File: config.mk
export PLATFORM = ihp-sg13g2
export DESIGN_NAME = hpdcache_core_credit_arbiter
export DESIGN_NICKNAME = d
export VERILOG_FILES = /design/src/rtl/hpdcache_core_credit_arbiter_pkg.sv /design/src/rtl/hpdcache_core_credit_arbiter_rrarb.sv /design/src/rtl/hpdcache_core_credit_arbiter.sv
export SDC_FILE = /design/constraint.sdc
export NUM_CORES = 1
export LEC_CHECK = 0
export BUFFER_PORTS_ARGS = -buffer_cell sg13g2_buf_1
export CAP_MARGIN = 20
export CORE_ASPECT_RATIO = 0.6
export CORE_MARGIN = 35
export CORE_UTILIZATION = 28
export CTS_CLUSTER_DIAMETER = 100
export CTS_CLUSTER_SIZE = 6
export DETAILED_ROUTE_END_ITERATION = 6
export GPL_ROUTABILITY_DRIVEN = 1
export PLACE_DENSITY_LB_ADDON = 0.12
export SLEW_MARGIN = 15
export SYNTH_ARGS = -nofsm -noshare
export SYNTH_HDL_FRONTEND = slang
export SYNTH_SLANG_ARGS = --single-unit
File: constraint.sdc
create_clock -name clk_i -period 1.3 [get_ports clk_i]
set_input_delay 0.195 -clock clk_i [delete_from_list [all_inputs] [get_ports clk_i]]
set_output_delay 0.195 -clock clk_i [all_outputs]
set_load 0.02 [all_outputs]
File: src/rtl/hpdcache_core_credit_arbiter_pkg.sv
// Shared types and helpers for the HPDcache core-side credit arbiter.
package hpdcache_core_credit_arbiter_pkg;

  // Default source-ID width used by the HPDcache request/response path.
  localparam int unsigned HPDCACHE_REQ_SID_W = 3;
  typedef logic [HPDCACHE_REQ_SID_W-1:0] hpdcache_req_sid_t;

  // Arbiter grant state: open for arbitration, or holding a stalled grant.
  typedef enum logic {
    ARB_OPEN = 1'b0,
    ARB_HELD = 1'b1
  } arb_state_e;

  // Index of the first set bit of req at or above ptr, wrapping modulo n.
  // Returns -1 when no bit below n is set. Expects ptr < n <= 32.
  function automatic int hpdcache_rr_first(input logic [31:0] req,
                                           input int unsigned ptr,
                                           input int unsigned n);
    int          win;
    int unsigned idx;
    win = -1;
    for (int unsigned k = 0; k < 32; k++) begin
      idx = ptr + k;
      if (idx >= n) begin
        idx = idx - n;
      end else begin
        idx = idx;
      end
      if ((k < n) && (win < 0) && req[idx[4:0]]) begin
        win = int'(idx);
      end else begin
        win = win;
      end
    end
    return win;
  endfunction

endpackage

File: src/rtl/hpdcache_core_credit_arbiter_rrarb.sv
// Round-robin arbiter that holds its grant while the downstream stalls.
module hpdcache_core_credit_arbiter_rrarb
  import hpdcache_core_credit_arbiter_pkg::*;
#(
  parameter  int unsigned N     = 4,
  localparam int unsigned PTR_W = (N > 1) ? $clog2(N) : 1
) (
  input  logic         clk_i,
  input  logic         rst_ni,
  input  logic [N-1:0] valid_i,
  input  logic [N-1:0] elig_i,
  input  logic         ready_i,
  output logic [N-1:0] gnt_o,
  output logic         accept_o
);

  localparam logic [PTR_W-1:0] LAST_IDX = PTR_W'(N - 1);

  arb_state_e       state_q, state_d;
  logic [N-1:0]     gnt_held_q, gnt_held_d;
  logic [PTR_W-1:0] rr_ptr_q, rr_ptr_d;
  logic [N-1:0]     gnt_arb;
  logic [PTR_W-1:0] gnt_idx;
  logic             hold;
  int               win;

  // Fresh round-robin pick, overridden by the held grant while its owner stays valid.
  always_comb begin
    win     = hpdcache_rr_first(32'(elig_i), 32'(rr_ptr_q), N);
    gnt_arb = {N{1'b0}};
    for (int i = 0; i < int'(N); i++) begin
      gnt_arb[i] = (win == i);
    end
    hold = (state_q == ARB_HELD) && (|(gnt_held_q & valid_i));
    if (hold) begin
      gnt_o = gnt_held_q;
    end else begin
      gnt_o = gnt_arb;
    end
  end

  assign accept_o = (|gnt_o) & ready_i;

  // Next pointer just past the accepted requester; hold the grant on a stall.
  always_comb begin
    gnt_idx = {PTR_W{1'b0}};
    for (int i = 0; i < int'(N); i++) begin
      if (gnt_o[i]) begin
        gnt_idx = PTR_W'(i);
      end else begin
        gnt_idx = gnt_idx;
      end
    end
    rr_ptr_d = rr_ptr_q;
    if (accept_o) begin
      if (gnt_idx == LAST_IDX) begin
        rr_ptr_d = {PTR_W{1'b0}};
      end else begin
        rr_ptr_d = gnt_idx + PTR_W'(1);
      end
    end else begin
      rr_ptr_d = rr_ptr_q;
    end
    case ({|gnt_o, ready_i})
      2'b10: begin
        state_d    = ARB_HELD;
        gnt_held_d = gnt_o;
      end
      default: begin
        state_d    = ARB_OPEN;
        gnt_held_d = {N{1'b0}};
      end
    endcase
  end

  // Arbitration state registers.
  always_ff @(posedge clk_i or negedge rst_ni) begin
    if (!rst_ni) begin
      state_q    <= ARB_OPEN;
      gnt_held_q <= {N{1'b0}};
      rr_ptr_q   <= {PTR_W{1'b0}};
    end else begin
      state_q    <= state_d;
      gnt_held_q <= gnt_held_d;
      rr_ptr_q   <= rr_ptr_d;
    end
  end

endmodule

File: src/rtl/hpdcache_core_credit_arbiter.sv
// Core-request arbiter for the HPDcache with per-requester outstanding credits.
module hpdcache_core_credit_arbiter
  import hpdcache_core_credit_arbiter_pkg::*;
#(
  parameter  int unsigned N_REQ           = 4,
  parameter  int unsigned MAX_OUTSTANDING = 4,
  parameter  int unsigned SID_WIDTH       = 3,
  localparam int unsigned CNT_W           = $clog2(MAX_OUTSTANDING + 1)
) (
  input  logic                     clk_i,
  input  logic                     rst_ni,
  input  logic [N_REQ-1:0]         req_valid_i,
  input  logic [N_REQ-1:0]         req_need_rsp_i,
  output logic [N_REQ-1:0]         req_ready_o,
  input  logic [N_REQ-1:0]         req_abort_i,
  output logic                     arb_req_valid_o,
  input  logic                     arb_req_ready_i,
  output logic [N_REQ-1:0]         arb_gnt_o,
  output logic [N_REQ-1:0]         arb_gnt_q_o,
  input  logic                     rsp_valid_i,
  input  logic [SID_WIDTH-1:0]     rsp_sid_i,
  output logic [N_REQ*CNT_W-1:0]   outstanding_o,
  output logic                     err_underflow_o
);

  localparam logic [CNT_W-1:0] MAX_CNT = CNT_W'(MAX_OUTSTANDING);

  logic [N_REQ-1:0] elig;
  logic [N_REQ-1:0] gnt;
  logic             accept;
  logic [N_REQ-1:0] gnt_q_q;
  logic             need_q;
  logic [N_REQ-1:0] underflow;
  logic             err_q;

  hpdcache_core_credit_arbiter_rrarb #(
    .N (N_REQ)
  ) u_rrarb (
    .clk_i    (clk_i),
    .rst_ni   (rst_ni),
    .valid_i  (req_valid_i),
    .elig_i   (elig),
    .ready_i  (arb_req_ready_i),
    .gnt_o    (gnt),
    .accept_o (accept)
  );

  assign arb_gnt_o       = gnt;
  assign arb_req_valid_o = |gnt;
  assign req_ready_o     = gnt & {N_REQ{arb_req_ready_i}};
  assign arb_gnt_q_o     = gnt_q_q;
  assign err_underflow_o = err_q;

  // Second-cycle select and whether that accepted request holds a credit.
  always_ff @(posedge clk_i or negedge rst_ni) begin
    if (!rst_ni) begin
      gnt_q_q <= {N_REQ{1'b0}};
      need_q  <= 1'b0;
    end else begin
      gnt_q_q <= gnt & {N_REQ{accept}};
      need_q  <= accept & (|(gnt & req_need_rsp_i));
    end
  end

  for (genvar i = 0; i < int'(N_REQ); i++) begin : g_cnt
    logic             inc, dec_ab, dec_rsp, uf;
    logic [CNT_W:0]   up;
    logic [1:0]       down;
    logic [CNT_W-1:0] cnt_q, cnt_d;

    assign elig[i]      = req_valid_i[i] & (cnt_q < MAX_CNT);
    assign underflow[i] = uf;
    assign outstanding_o[i*CNT_W +: CNT_W] = cnt_q;

    // Net credit change; an abort or response on an empty counter saturates at zero.
    always_comb begin
      inc     = accept & gnt[i] & req_need_rsp_i[i];
      dec_ab  = gnt_q_q[i] & need_q & req_abort_i[i];
      dec_rsp = rsp_valid_i & (rsp_sid_i == SID_WIDTH'(i));
      up      = {1'b0, cnt_q} + {{CNT_W{1'b0}}, inc};
      down    = {1'b0, dec_ab} + {1'b0, dec_rsp};
      if (up < (CNT_W + 1)'(down)) begin
        cnt_d = {CNT_W{1'b0}};
        uf    = 1'b1;
      end else begin
        cnt_d = CNT_W'(up - (CNT_W + 1)'(down));
        uf    = 1'b0;
      end
    end

    // Outstanding-request counter for this requester.
    always_ff @(posedge clk_i or negedge rst_ni) begin
      if (!rst_ni) begin
        cnt_q <= {CNT_W{1'b0}};
      end else begin
        cnt_q <= cnt_d;
      end
    end
  end

  // Sticky underflow flag, cleared only by reset.
  always_ff @(posedge clk_i or negedge rst_ni) begin
    if (!rst_ni) begin
      err_q <= 1'b0;
    end else begin
      err_q <= err_q | (|underflow);
    end
  end

endmodule
## After elaboration in Yosys (flattened, before gate mapping)

Cells that the tools add are included.

- Bits in registers: 25
- Output and inout port bits: 26

- Muxes and demuxes: 31
- Equality and inequality tests: 8
- Order comparisons: 19
- Bitwise gates (word level): 31
- Reduce and logical (&&, ||, !) cells: 10
- $add $sub $neg: 20

Operators by type and width:

| operator | count |
|---|---|
| 32-bit 2-to-1 mux | 8 |
| 32-bit by 3-bit >= comparator with 1-bit output (second input constant) | 3 |
| 32-bit by 1-bit less-than comparator with 1-bit output (second input constant) | 3 |
| 32-bit by 3-bit subtractor with 32-bit output (second input constant) | 3 |
| 32-bit by 3-bit == test with 1-bit output (second input constant) | 2 |
| 32-bit by 2-bit == test with 1-bit output (second input constant) | 1 |
| 32-bit logical NOT | 1 |
| 1-bit AND | 26 |
| 5-bit by 6-bit less-than comparator with 1-bit output (second input constant) | 4 |
| 1-bit binary-select mux with 5-bit select | 4 |
| 3-bit by 1-bit adder with 4-bit output | 4 |
| 4-bit AND | 4 |
| 4-bit by 2-bit less-than comparator with 1-bit output | 4 |
| 4-bit OR reduction | 4 |
| 3-bit less-than comparator (second input constant) | 4 |
| 3-bit 2-to-1 mux | 4 |
| 3-bit by 2-bit subtractor with 3-bit output | 4 |
| 1-bit 2-to-1 mux | 10 |
| 1-bit by 1-bit adder with 2-bit output | 4 |
| 4-bit 2-to-1 mux | 2 |
| 2-bit by 2-bit adder with 3-bit output (second input constant) | 2 |
| 3-bit by 2-bit == test with 1-bit output (second input constant) | 2 |
| 2-bit 2-to-1 mux | 3 |
| 2-bit == test (second input constant) | 2 |
| 8 further kinds | 11 |

## Longest topological paths before layout

Gate-level depths: netlist of run 1.

- Depth in word-level cells: 25
- Gate-level depth with buffers: 9

## Cells and area by module

A second synthesis of run 1 with hierarchy kept.

- Cells, all modules: 245
- Area, all modules: 3401.4 um2

By module, submodules not included:

| module | instances | seq. area each (um2) | cells each | area each (um2) |
|---|---|---|---|---|
| hpdcache_core_credit_arbiter | 1 | 881.8 | 177 | 2465.4 |
| hpdcache_core_credit_arbiter_rrarb | 1 | 342.9 | 68 | 936.0 |

## Worst setup path before layout of run 1

No wires, ideal clock.

- Path kind: flip-flop to flip-flop
- Start: reg g_cnt[3].cnt_q[2]
- End: reg err_q, in the netlist err_underflow_o
- Data required time: 1.167 ns
- Path buffers: 2
- Period minus slack after synthesis: 1.364 ns
- Arrival: 1.231 ns
- Path slack: -0.064 ns
- Cell stages (with the launch flop): 10
- Setup time: 0.133 ns
- Cell sequence: dfrbpq_1 > buf_2 > nand2b_1 > nand2_1 > a221oi_1 > mux2_2 > buf_2 > a22oi_1 > a21oi_1 > nand4_1

- Cells in the longest elaborated chain, start to end: 25
- Elaborated cells between the ends (all ways): 49

RTL lines:

| element | line | source |
|---|---|---|
| from (decl) | hpdcache_core_credit_arbiter.sv:69 | `logic [CNT_W-1:0] cnt_q, cnt_d;` |
| from (signal assigned) | hpdcache_core_credit_arbiter.sv:94 | `cnt_q <= {CNT_W{1'b0}};` |
| from (signal assigned) | hpdcache_core_credit_arbiter.sv:96 | `cnt_q <= cnt_d;` |
| 3-bit less-than comparator * | hpdcache_core_credit_arbiter.sv:71 | `assign elig[i] = req_valid_i[i] & (cnt_q < MAX_CNT);` |
| 1-bit AND * | hpdcache_core_credit_arbiter.sv:71 |  |
| 1-bit binary-select mux with 5-bit select | hpdcache_core_credit_arbiter_pkg.sv:29 | `if ((k < n) && (win < 0) && req[idx[4:0]]) begin` |
| 1-bit 2-to-1 mux (implied by the code) | hpdcache_core_credit_arbiter_pkg.sv:29 |  |
| 32-bit 2-to-1 mux | hpdcache_core_credit_arbiter_pkg.sv:29 |  |
| 32-bit by 1-bit less-than comparator with 1-bit output | hpdcache_core_credit_arbiter_pkg.sv:29 |  |
| 1-bit logical AND | hpdcache_core_credit_arbiter_pkg.sv:29 |  |
| 32-bit 2-to-1 mux | hpdcache_core_credit_arbiter_pkg.sv:29 |  |
| [... 8 more ...] | -- |  |
| net arb_gnt_o[1] | hpdcache_core_credit_arbiter.sv:18 | `output logic [N_REQ-1:0] arb_gnt_o,` |
| 4-bit OR reduction | hpdcache_core_credit_arbiter_rrarb.sv:42 | `assign accept_o = (\|gnt_o) & ready_i;` |
| 1-bit AND | hpdcache_core_credit_arbiter_rrarb.sv:42 |  |
| 1-bit AND (2 in series) | hpdcache_core_credit_arbiter.sv:77 | `inc = accept & gnt[i] & req_need_rsp_i[i];` |
| 3-bit by 1-bit adder with 4-bit output | hpdcache_core_credit_arbiter.sv:80 | `up = {1'b0, cnt_q} + {{CNT_W{1'b0}}, inc};` |
| 4-bit by 2-bit less-than comparator with 1-bit output | hpdcache_core_credit_arbiter.sv:82 | `if (up < (CNT_W + 1)'(down)) begin` |
| 1-bit 2-to-1 mux | hpdcache_core_credit_arbiter.sv:82 |  |
| 4-bit OR reduction * | hpdcache_core_credit_arbiter.sv:106 | `err_q <= err_q \| (\|underflow);` |
| 1-bit bitwise OR * | hpdcache_core_credit_arbiter.sv:106 |  |
| to (signal assigned) | hpdcache_core_credit_arbiter.sv:106 |  |
| to (decl) | hpdcache_core_credit_arbiter.sv:34 | `logic err_q;` |

Mark *: on every way through the listed nets, which the timed path passes. The rest lies on a longest branch. The select of a mux whose other input is x is not followed.
A chain may end at the register's enable or synchronous reset.

## Worst setup path after layout of run 1

- Start: reg u_rrarb.gnt_held_q[3]
- End: out req_ready_o[2]

- Cells in the longest elaborated chain, start to end: 5

RTL lines:

| element | line | source |
|---|---|---|
| from (decl) | hpdcache_core_credit_arbiter_rrarb.sv:20 | `logic [N-1:0] gnt_held_q, gnt_held_d;` |
| from (signal assigned) | hpdcache_core_credit_arbiter_rrarb.sv:80 | `gnt_held_q <= {N{1'b0}};` |
| from (signal assigned) | hpdcache_core_credit_arbiter_rrarb.sv:84 | `gnt_held_q <= gnt_held_d;` |
| 4-bit AND | hpdcache_core_credit_arbiter_rrarb.sv:34 | `hold = (state_q == ARB_HELD) && (\|(gnt_held_q & valid_i));` |
| 4-bit OR reduction | hpdcache_core_credit_arbiter_rrarb.sv:34 |  |
| 1-bit logical AND | hpdcache_core_credit_arbiter_rrarb.sv:34 |  |
| 4-bit 2-to-1 mux | hpdcache_core_credit_arbiter_rrarb.sv:35 | `if (hold) begin` |
| 4-bit AND | hpdcache_core_credit_arbiter.sv:50 | `assign req_ready_o = gnt & {N_REQ{arb_req_ready_i}};` |
| to (decl) | hpdcache_core_credit_arbiter.sv:14 | `output logic [N_REQ-1:0] req_ready_o,` |

No other way between the ends.

==> impl_results.md, run 1 <==
- Antenna Nets Post-Route: 0
- Cells after DPL: 347
- Clock buffer depth: 2
- Global-route usage over all layers: 3.85%
- Hpwl dp: 8.02 mm
- CTS clk-pin slew, worst paths: 0.03 ns
- Max stage delay on crit path: 0.19 ns
- Clock buffer count from CTS: 5
- Crit path DAT: 1.21 ns
- CTS root buffer: buf_8
- Metal3 wire len: 5.10 mm
- Yosys cell types: 31
- Register area share after synthesis: 35.7%
- Post-synth top cells: 27 x o21ai_1, 25 x dfrbpq_1, 21 x nand2_1
- Yosys top cell by area: dfrbpq_1
- Top-count cell post-synth: o21ai_1
- Routed Wire Length: 9.80 mm
- Top cells by area, synth: dfrbpq_1 36%, o21ai_1 7.1%, a221oi_1 5.1%, and2_1 5.0%, nand2_1 4.4%
- CTS tree: done
- DR vias/cell: 5.71
- Clock Skew: 0.00139 ns
- Well Taps: 0
- CP Launch Type: flop
- CP Cell Sequence: a22oi_1 -> a21o_2 -> buf_2 -> nand2_2 -> o21ai_1 -> buf_2 -> and2_1 -> buf_8
- Mapped Area: 3430 µm²
- Class of the worst hold path: input pin to async pin
- Ys Warns: 1
- Placed cell areas: 4130 µm²
- Share of cells above drive strength 1: 19.2%
- Post-synthesis cell count: 252
- Number of global-route vias before repair: 2255
- Clock Latency Late Sink: 0.14 ns
- Worst setup EP type: output pin
- Area Overhead vs Synth: 39.9%
- Final setup vio count: 20
- Unrepaired setup endpoints after global routing: true
- Io pins: 45
- Slowest CP cell: dfrbpq_2
- Grt ovf: 0
- Vias: 2140
- Worst Setup Path Type: flop to output pin
- Slew Viols, Final: 0
- Routed wl Metal4: 107 µm
- Num rows: 21
- Status: finished with violations
- Max VDD drop: 0.0198 V
- Failing checks: negative setup slack
- Final Cycle Share: 108%
- Measured slew at the worst slew-check pin: 0.264 ns
- Relative slew slack: 89.5%
- Pin count of the biggest net entering global routing: 9
- Ant diodes: 0
- Global placement routability congestion: 0.487
- Starting density of the core: 30.3%
- Final #Nets: 393
- CTS sink cnt: 25
- Fillcell total: 729
- WP data required: 1.11 ns
- Avg WL per Cell: 26.1 µm
- Worst r2r path cells: 9
- Final Util: 42.4%
- Number of synthesized register bits: 25
- Leak pwr: 0.434 µW
- Fmax: 714 MHz
- Die height: 156 µm
- Die area: 33200 µm²
- Prevailing post-synth register cell: dfrbpq_1
- Yosys top cell area share: 35.7%
- Crit path time final: 1.40 ns
- Max-cap violations: 0
- Fin Hold WS: 0.328 ns
- Mean post-synth cell area: 13.6 µm²
- Post-route setup TNS: -1.04 ns
- WL Metal2: 4.59 mm
- Initial antenna violation count: 0
- H-tree depth: 2
- Core Footprint: 11300 µm²
- # DRC: 0
- Final Hold Viols: 0
- Finished Cell Area: 4800 µm²
- Port Buffer Count: 44
- Final WS setup: -0.100 ns
- Non-Filler Instances: 375
- First-pass GRT wire length: 14.6 mm
- Synthesized Nets: 271
- Crit path max fanout: 6
- Drt initial violations: 89
- Most common cell on crit path: buf_2
- Die width: 213 µm
- Power Density: 762 nW/µm²
- Max-fanout violation count: 0
- 1st-pass router iterations: 4
[final timing paths]
path,startpoint,to,slack [ns]
min in group clk_i,err_underflow_o,err_underflow_o,0.33
max,u_rrarb.gnt_held_q[3],req_ready_o[2],-0.10
max reg2reg,u_rrarb.gnt_held_q[3],g_cnt[2].cnt_q[2],-0.08
min,rst_ni,g_cnt[2].cnt_q[1],0.33
max in group asynchronous,rst_ni,g_cnt[1].cnt_q[2],0.64
min reg2reg,err_underflow_o,err_underflow_o,0.33
[layer usage]
metal | GRT usage, % | up-vias | share of wire (%)
Metal5 | 0 | - | 0
Metal4 | 0 | 0 | 1.1
Metal3 | 7.73 | 23 | 52
Metal2 | 7.64 | 956 | 47
Metal1 | - | 1161 | -
[power by group]
part | internal (µW) | switching, µW | total (µW)
Combinational | 808 | 830 | 1640
Sequential | 1350 | 171 | 1520
Clock | 291 | 207 | 499
[worst max-delay path, delay by kind of cell (launching register included)]
kind | cells | cell delay (ns)
buf+inv | 3 | 0.31
compound gates | 3 | 0.40
simple gates | 2 | 0.16
flops | 1 | 0.19
[layout by cell type (no fill, tap or decap), drive strengths merged]
| master | count |
|---|---|
| dfrbpq | 25 |
| a221oi | 12 |
| and3 | 8 |
| a22oi | 13 |
| buf | 129 |
| a21oi | 8 |
| and2 | 20 |
| xor2 | 2 |
| and4 | 2 |
| or3 | 1 |
| nor4 | 4 |
| nand2b | 12 |
| nor2 | 21 |
| nor3 | 8 |
| xnor2 | 6 |
| inv | 17 |
| nand3 | 9 |
| o21ai | 27 |
| mux2 | 2 |
| or2 | 7 |
| nand2 | 21 |
| a21o | 5 |
| nand3b | 2 |
| nor2b | 8 |
| nand4 | 6 |
[layout make-up]
type	count	area (µm²)	area share, %
clock inverters	3	16.3	0.340
multi-input cells	204	2110	44.0
clock buffers	5	118	2.46
inverters	14	76.2	1.59
flip-flops and latches	25	1230	25.7
repair buffers	124	1250	26.0
[sequential cells by signal, indices dropped and copies added (netlist names)]
| signal | flops |
|---|---|
| g_cnt.cnt_q | 12 |
| arb_gnt_q_o | 4 |
| u_rrarb.gnt_held_q | 4 |
| u_rrarb.rr_ptr_q | 2 |
| err_underflow_o | 1 |
| need_q | 1 |
| u_rrarb.state_q | 1 |
[cells by family after synthesis]
logic type / after synthesis / share of synthesized area, %
DFF: 25 / 35.7
buffers and inverters: 23 / 5.18
AOI/OAI and AO/OA: 65 / 20.3
muxes: 2 / 1.16
xor gates and xnor gates: 8 / 3.38
and+or+nand+nor: 129 / 34.3
[what timing repair did]
action,in CTS,in global routing
setup buffers,20,4
endpoints found under the setup margin,24,28
endpoints found under the hold margin,0,0
pin swaps,23,24
resized for setup,42,21
hold buffers,0,0
[metrics by stage]
step	setup WS (ns)	total power, µW
floorplan	-0.000292	2310
global placement	-0.152	2820
detailed placement	-0.159	2810
CTS	-0.111	3640
global route	-0.217	3880
finish	-0.100	3660
(Power assumes the default switching activity.)
==> inputs of run 2 (changes only) <==
--- a/config.mk
+++ b/config.mk
@@ -14,6 +14,7 @@
 export CTS_CLUSTER_SIZE = 6
 export DETAILED_ROUTE_END_ITERATION = 6
 export GPL_ROUTABILITY_DRIVEN = 1
+export GPL_TIMING_DRIVEN = 1
 export PLACE_DENSITY_LB_ADDON = 0.12
 export SLEW_MARGIN = 15
 export SYNTH_ARGS = -nofsm -noshare
==> constraint.sdc (replaced) <==
create_clock -name clk_i -period 1.6 [get_ports clk_i]
set_input_delay 0.24 -clock clk_i [delete_from_list [all_inputs] [get_ports clk_i]]
set_output_delay 0.24 -clock clk_i [all_outputs]
set_load 0.02 [all_outputs]
==> run 2 against run 1 <==
Against the previous run: the flow now finishes without violations; clock-buffer cell count unchanged; non-clock buffer count down 40; critical path depth unchanged; via count down 4.0%; critical path type unchanged; register-to-register slack better by 0.18 ns; setup slack better by 0.17 ns.
==> impl_results.md, run 2 (synthesized netlist as in run 1, its figures left out) <==
- Antenna Nets Post-Route: 0
- H-tree depth: 2
- Vias: 2054
- Well Taps: 0
- Num rows: 21
- Most common cell after layout, fill and taps aside: buf_1
- Drt initial violations: 113
- Storage element area: 1230 µm²
- Reg with most FFs: g_cnt.cnt_q
- Die height: 156 µm
- Worst Setup Path Type: flop to output pin
- DR vias/cell: 6.13
- Max-cap violations: 0
- Clock buffer depth: 2
- Final Util: 36.2%
- Most common cell on crit path: buf_1
- Largest register FFs: 12
- Avg WL per Cell: 27.8 µm
- Hpwl dp: 7.82 mm
- Final setup vio count: 0
- Power, Total: 2620 µW
- CTS clk-pin slew, worst paths: 0.03 ns
- Placed cell areas: 3840 µm²
- Final Cycle Share: 95.4%
- Clock buffer count from CTS: 5
- Die width: 213 µm
- Pin count of the biggest net entering global routing: 9
- Final #Nets: 353
- CTS root buffer: buf_8
- Slowest CP cell: dfrbpq_1
- Global placement routability congestion: 0.499
- Crit path DAT: 1.29 ns
- Class of the worst hold path: flop to flop
- Measured slew at the worst slew-check pin: 0.301 ns
- Initial antenna violation count: 0
- Fmax: 655 MHz
- CTS tree: done
- Clock Skew: 0.00186 ns
- Hold-critical path depth: 2
- CTS sink cnt: 25
- Buf/Inv on CP: 3
- Starting density of the core: 30.3%
- Power Density: 640 nW/µm²
- Kind of cell adding the most delay to the critical path: buffers and inverters
- # DRC: 0
- Global-route usage over all layers: 3.65%
- Relative slew slack: 88.0%
- Worst setup EP type: output pin
- Io pins: 45
- Max stage delay on crit path: 0.20 ns
- Crit path max fanout: 5
- Die area: 33200 µm²
- Non-Filler Instances: 335
- Leak pwr: 0.462 µW
- Port Buffer Count: 44
- Slew Viols, Final: 0
- Share of cells above drive strength 1: 6.27%
- Post-route setup TNS: 0 ns
- Clock Latency Late Sink: 0.14 ns
- Core Footprint: 11300 µm²
- Finished Cell Area: 4100 µm²
- Ant diodes: 0
- Area of the multi-input gates: 2040 µm²
- Max-fanout violation count: 0
- Final Hold Viols: 0
- Max VDD drop: 0.00769 V
- First-pass GRT wire length: 13.7 mm
- Stages on worst setup path: 8
- Commonest cells after routing, fill and taps aside: 79 x buf_1, 27 x o21ai_1, 24 x dfrbpq_1
- Fillcell total: 774
- 1st-pass router iterations: 4
- CTS Hold Bufs: 0
- Crit path time final: 1.53 ns
- WP data required: 1.36 ns
- Worst r2r path cells: 10
- CP Cell Sequence: a22oi_1 -> buf_1 -> a21oi_1 -> nand2_1 -> o21ai_1 -> buf_2 -> and2_1 -> buf_1
- Grt ovf: 0
- Number of global-route vias before repair: 2074
- CP Launch Type: flop
- Cells after DPL: 313
- Routed Wire Length: 9.30 mm
- Status: finished, final reports clean
- Area Overhead vs Synth: 19.3%
==> run 2: cell types whose count changed in the layout (fill, tap and decap cells not counted), sizes merged <==
cell and change:
buf -40
==> run 2: what timing repair did <==
item | in CTS | in global routing
setup buffers | 2 | 12
resized for setup | 0 | 6
pin swaps | 0 | 8
endpoints found under the setup margin | 1 | 11
endpoints found under the hold margin | 0 | 0
==> run 2: worst paths after layout <==
check / startpoint / to / slack, ns
max: u_rrarb.gnt_held_q[2] / req_ready_o[0] / 0.07
min reg2reg: err_underflow_o / err_underflow_o / 0.32
min: err_underflow_o / err_underflow_o / 0.32
max reg2reg: u_rrarb.gnt_held_q[2] / g_cnt[0].cnt_q[1] / 0.10
min in group asynchronous: rst_ni / g_cnt[2].cnt_q[1] / 0.37
max in group asynchronous: rst_ni / g_cnt[1].cnt_q[1] / 0.91
==> run 2: worst register-to-register path: stages (launching register included) <==
cell and delay, ns:
dfrbpq_1 0.20, a22oi_1 0.10, buf_1 0.09, a21oi_1 0.20, nand4_1 0.17, o21ai_1 0.09, buf_2 0.13, and2_2 0.13
buf_1 0.08, a221oi_1 0.08, o21ai_1 0.10
==> run 2: area by class of cell <==
class                           instances  share of cell area [%]
Clock buffer                            5                    2.88
Sequential cell                        25                    30.0
Clock inverter                          3                   0.399
Multi-Input combinational cell        204                    49.8
Inverter                               14                    1.86
Timing Repair Buffer                   84                    15.1
==> run 2: report_power, final <==
| part | switching (µW) | internal (µW) |
|---|---|---|
| sequential | 143 | 1100 |
| combinational | 594 | 388 |
| clock | 160 | 236 |
| total | 898 | 1720 |
==> run 2: per-layer routing <==
layer | wire length [µm] | GRT usage (%)
Metal2 | 4250 | 7.53
Metal3 | 4900 | 7.07
Metal4 | 143 | 0
Metal5 | 0 | 0
==> run 2: stage by stage <==
stage	hold slack (ns)	setup WS, ns
after CTS	0.326	0.0171
after detailed placement	0.313	0.0126
after global placement	0.310	-0.0411
after global routing	0.343	-0.0236
final	0.323	0.0743
after floorplan	0.327	0.194
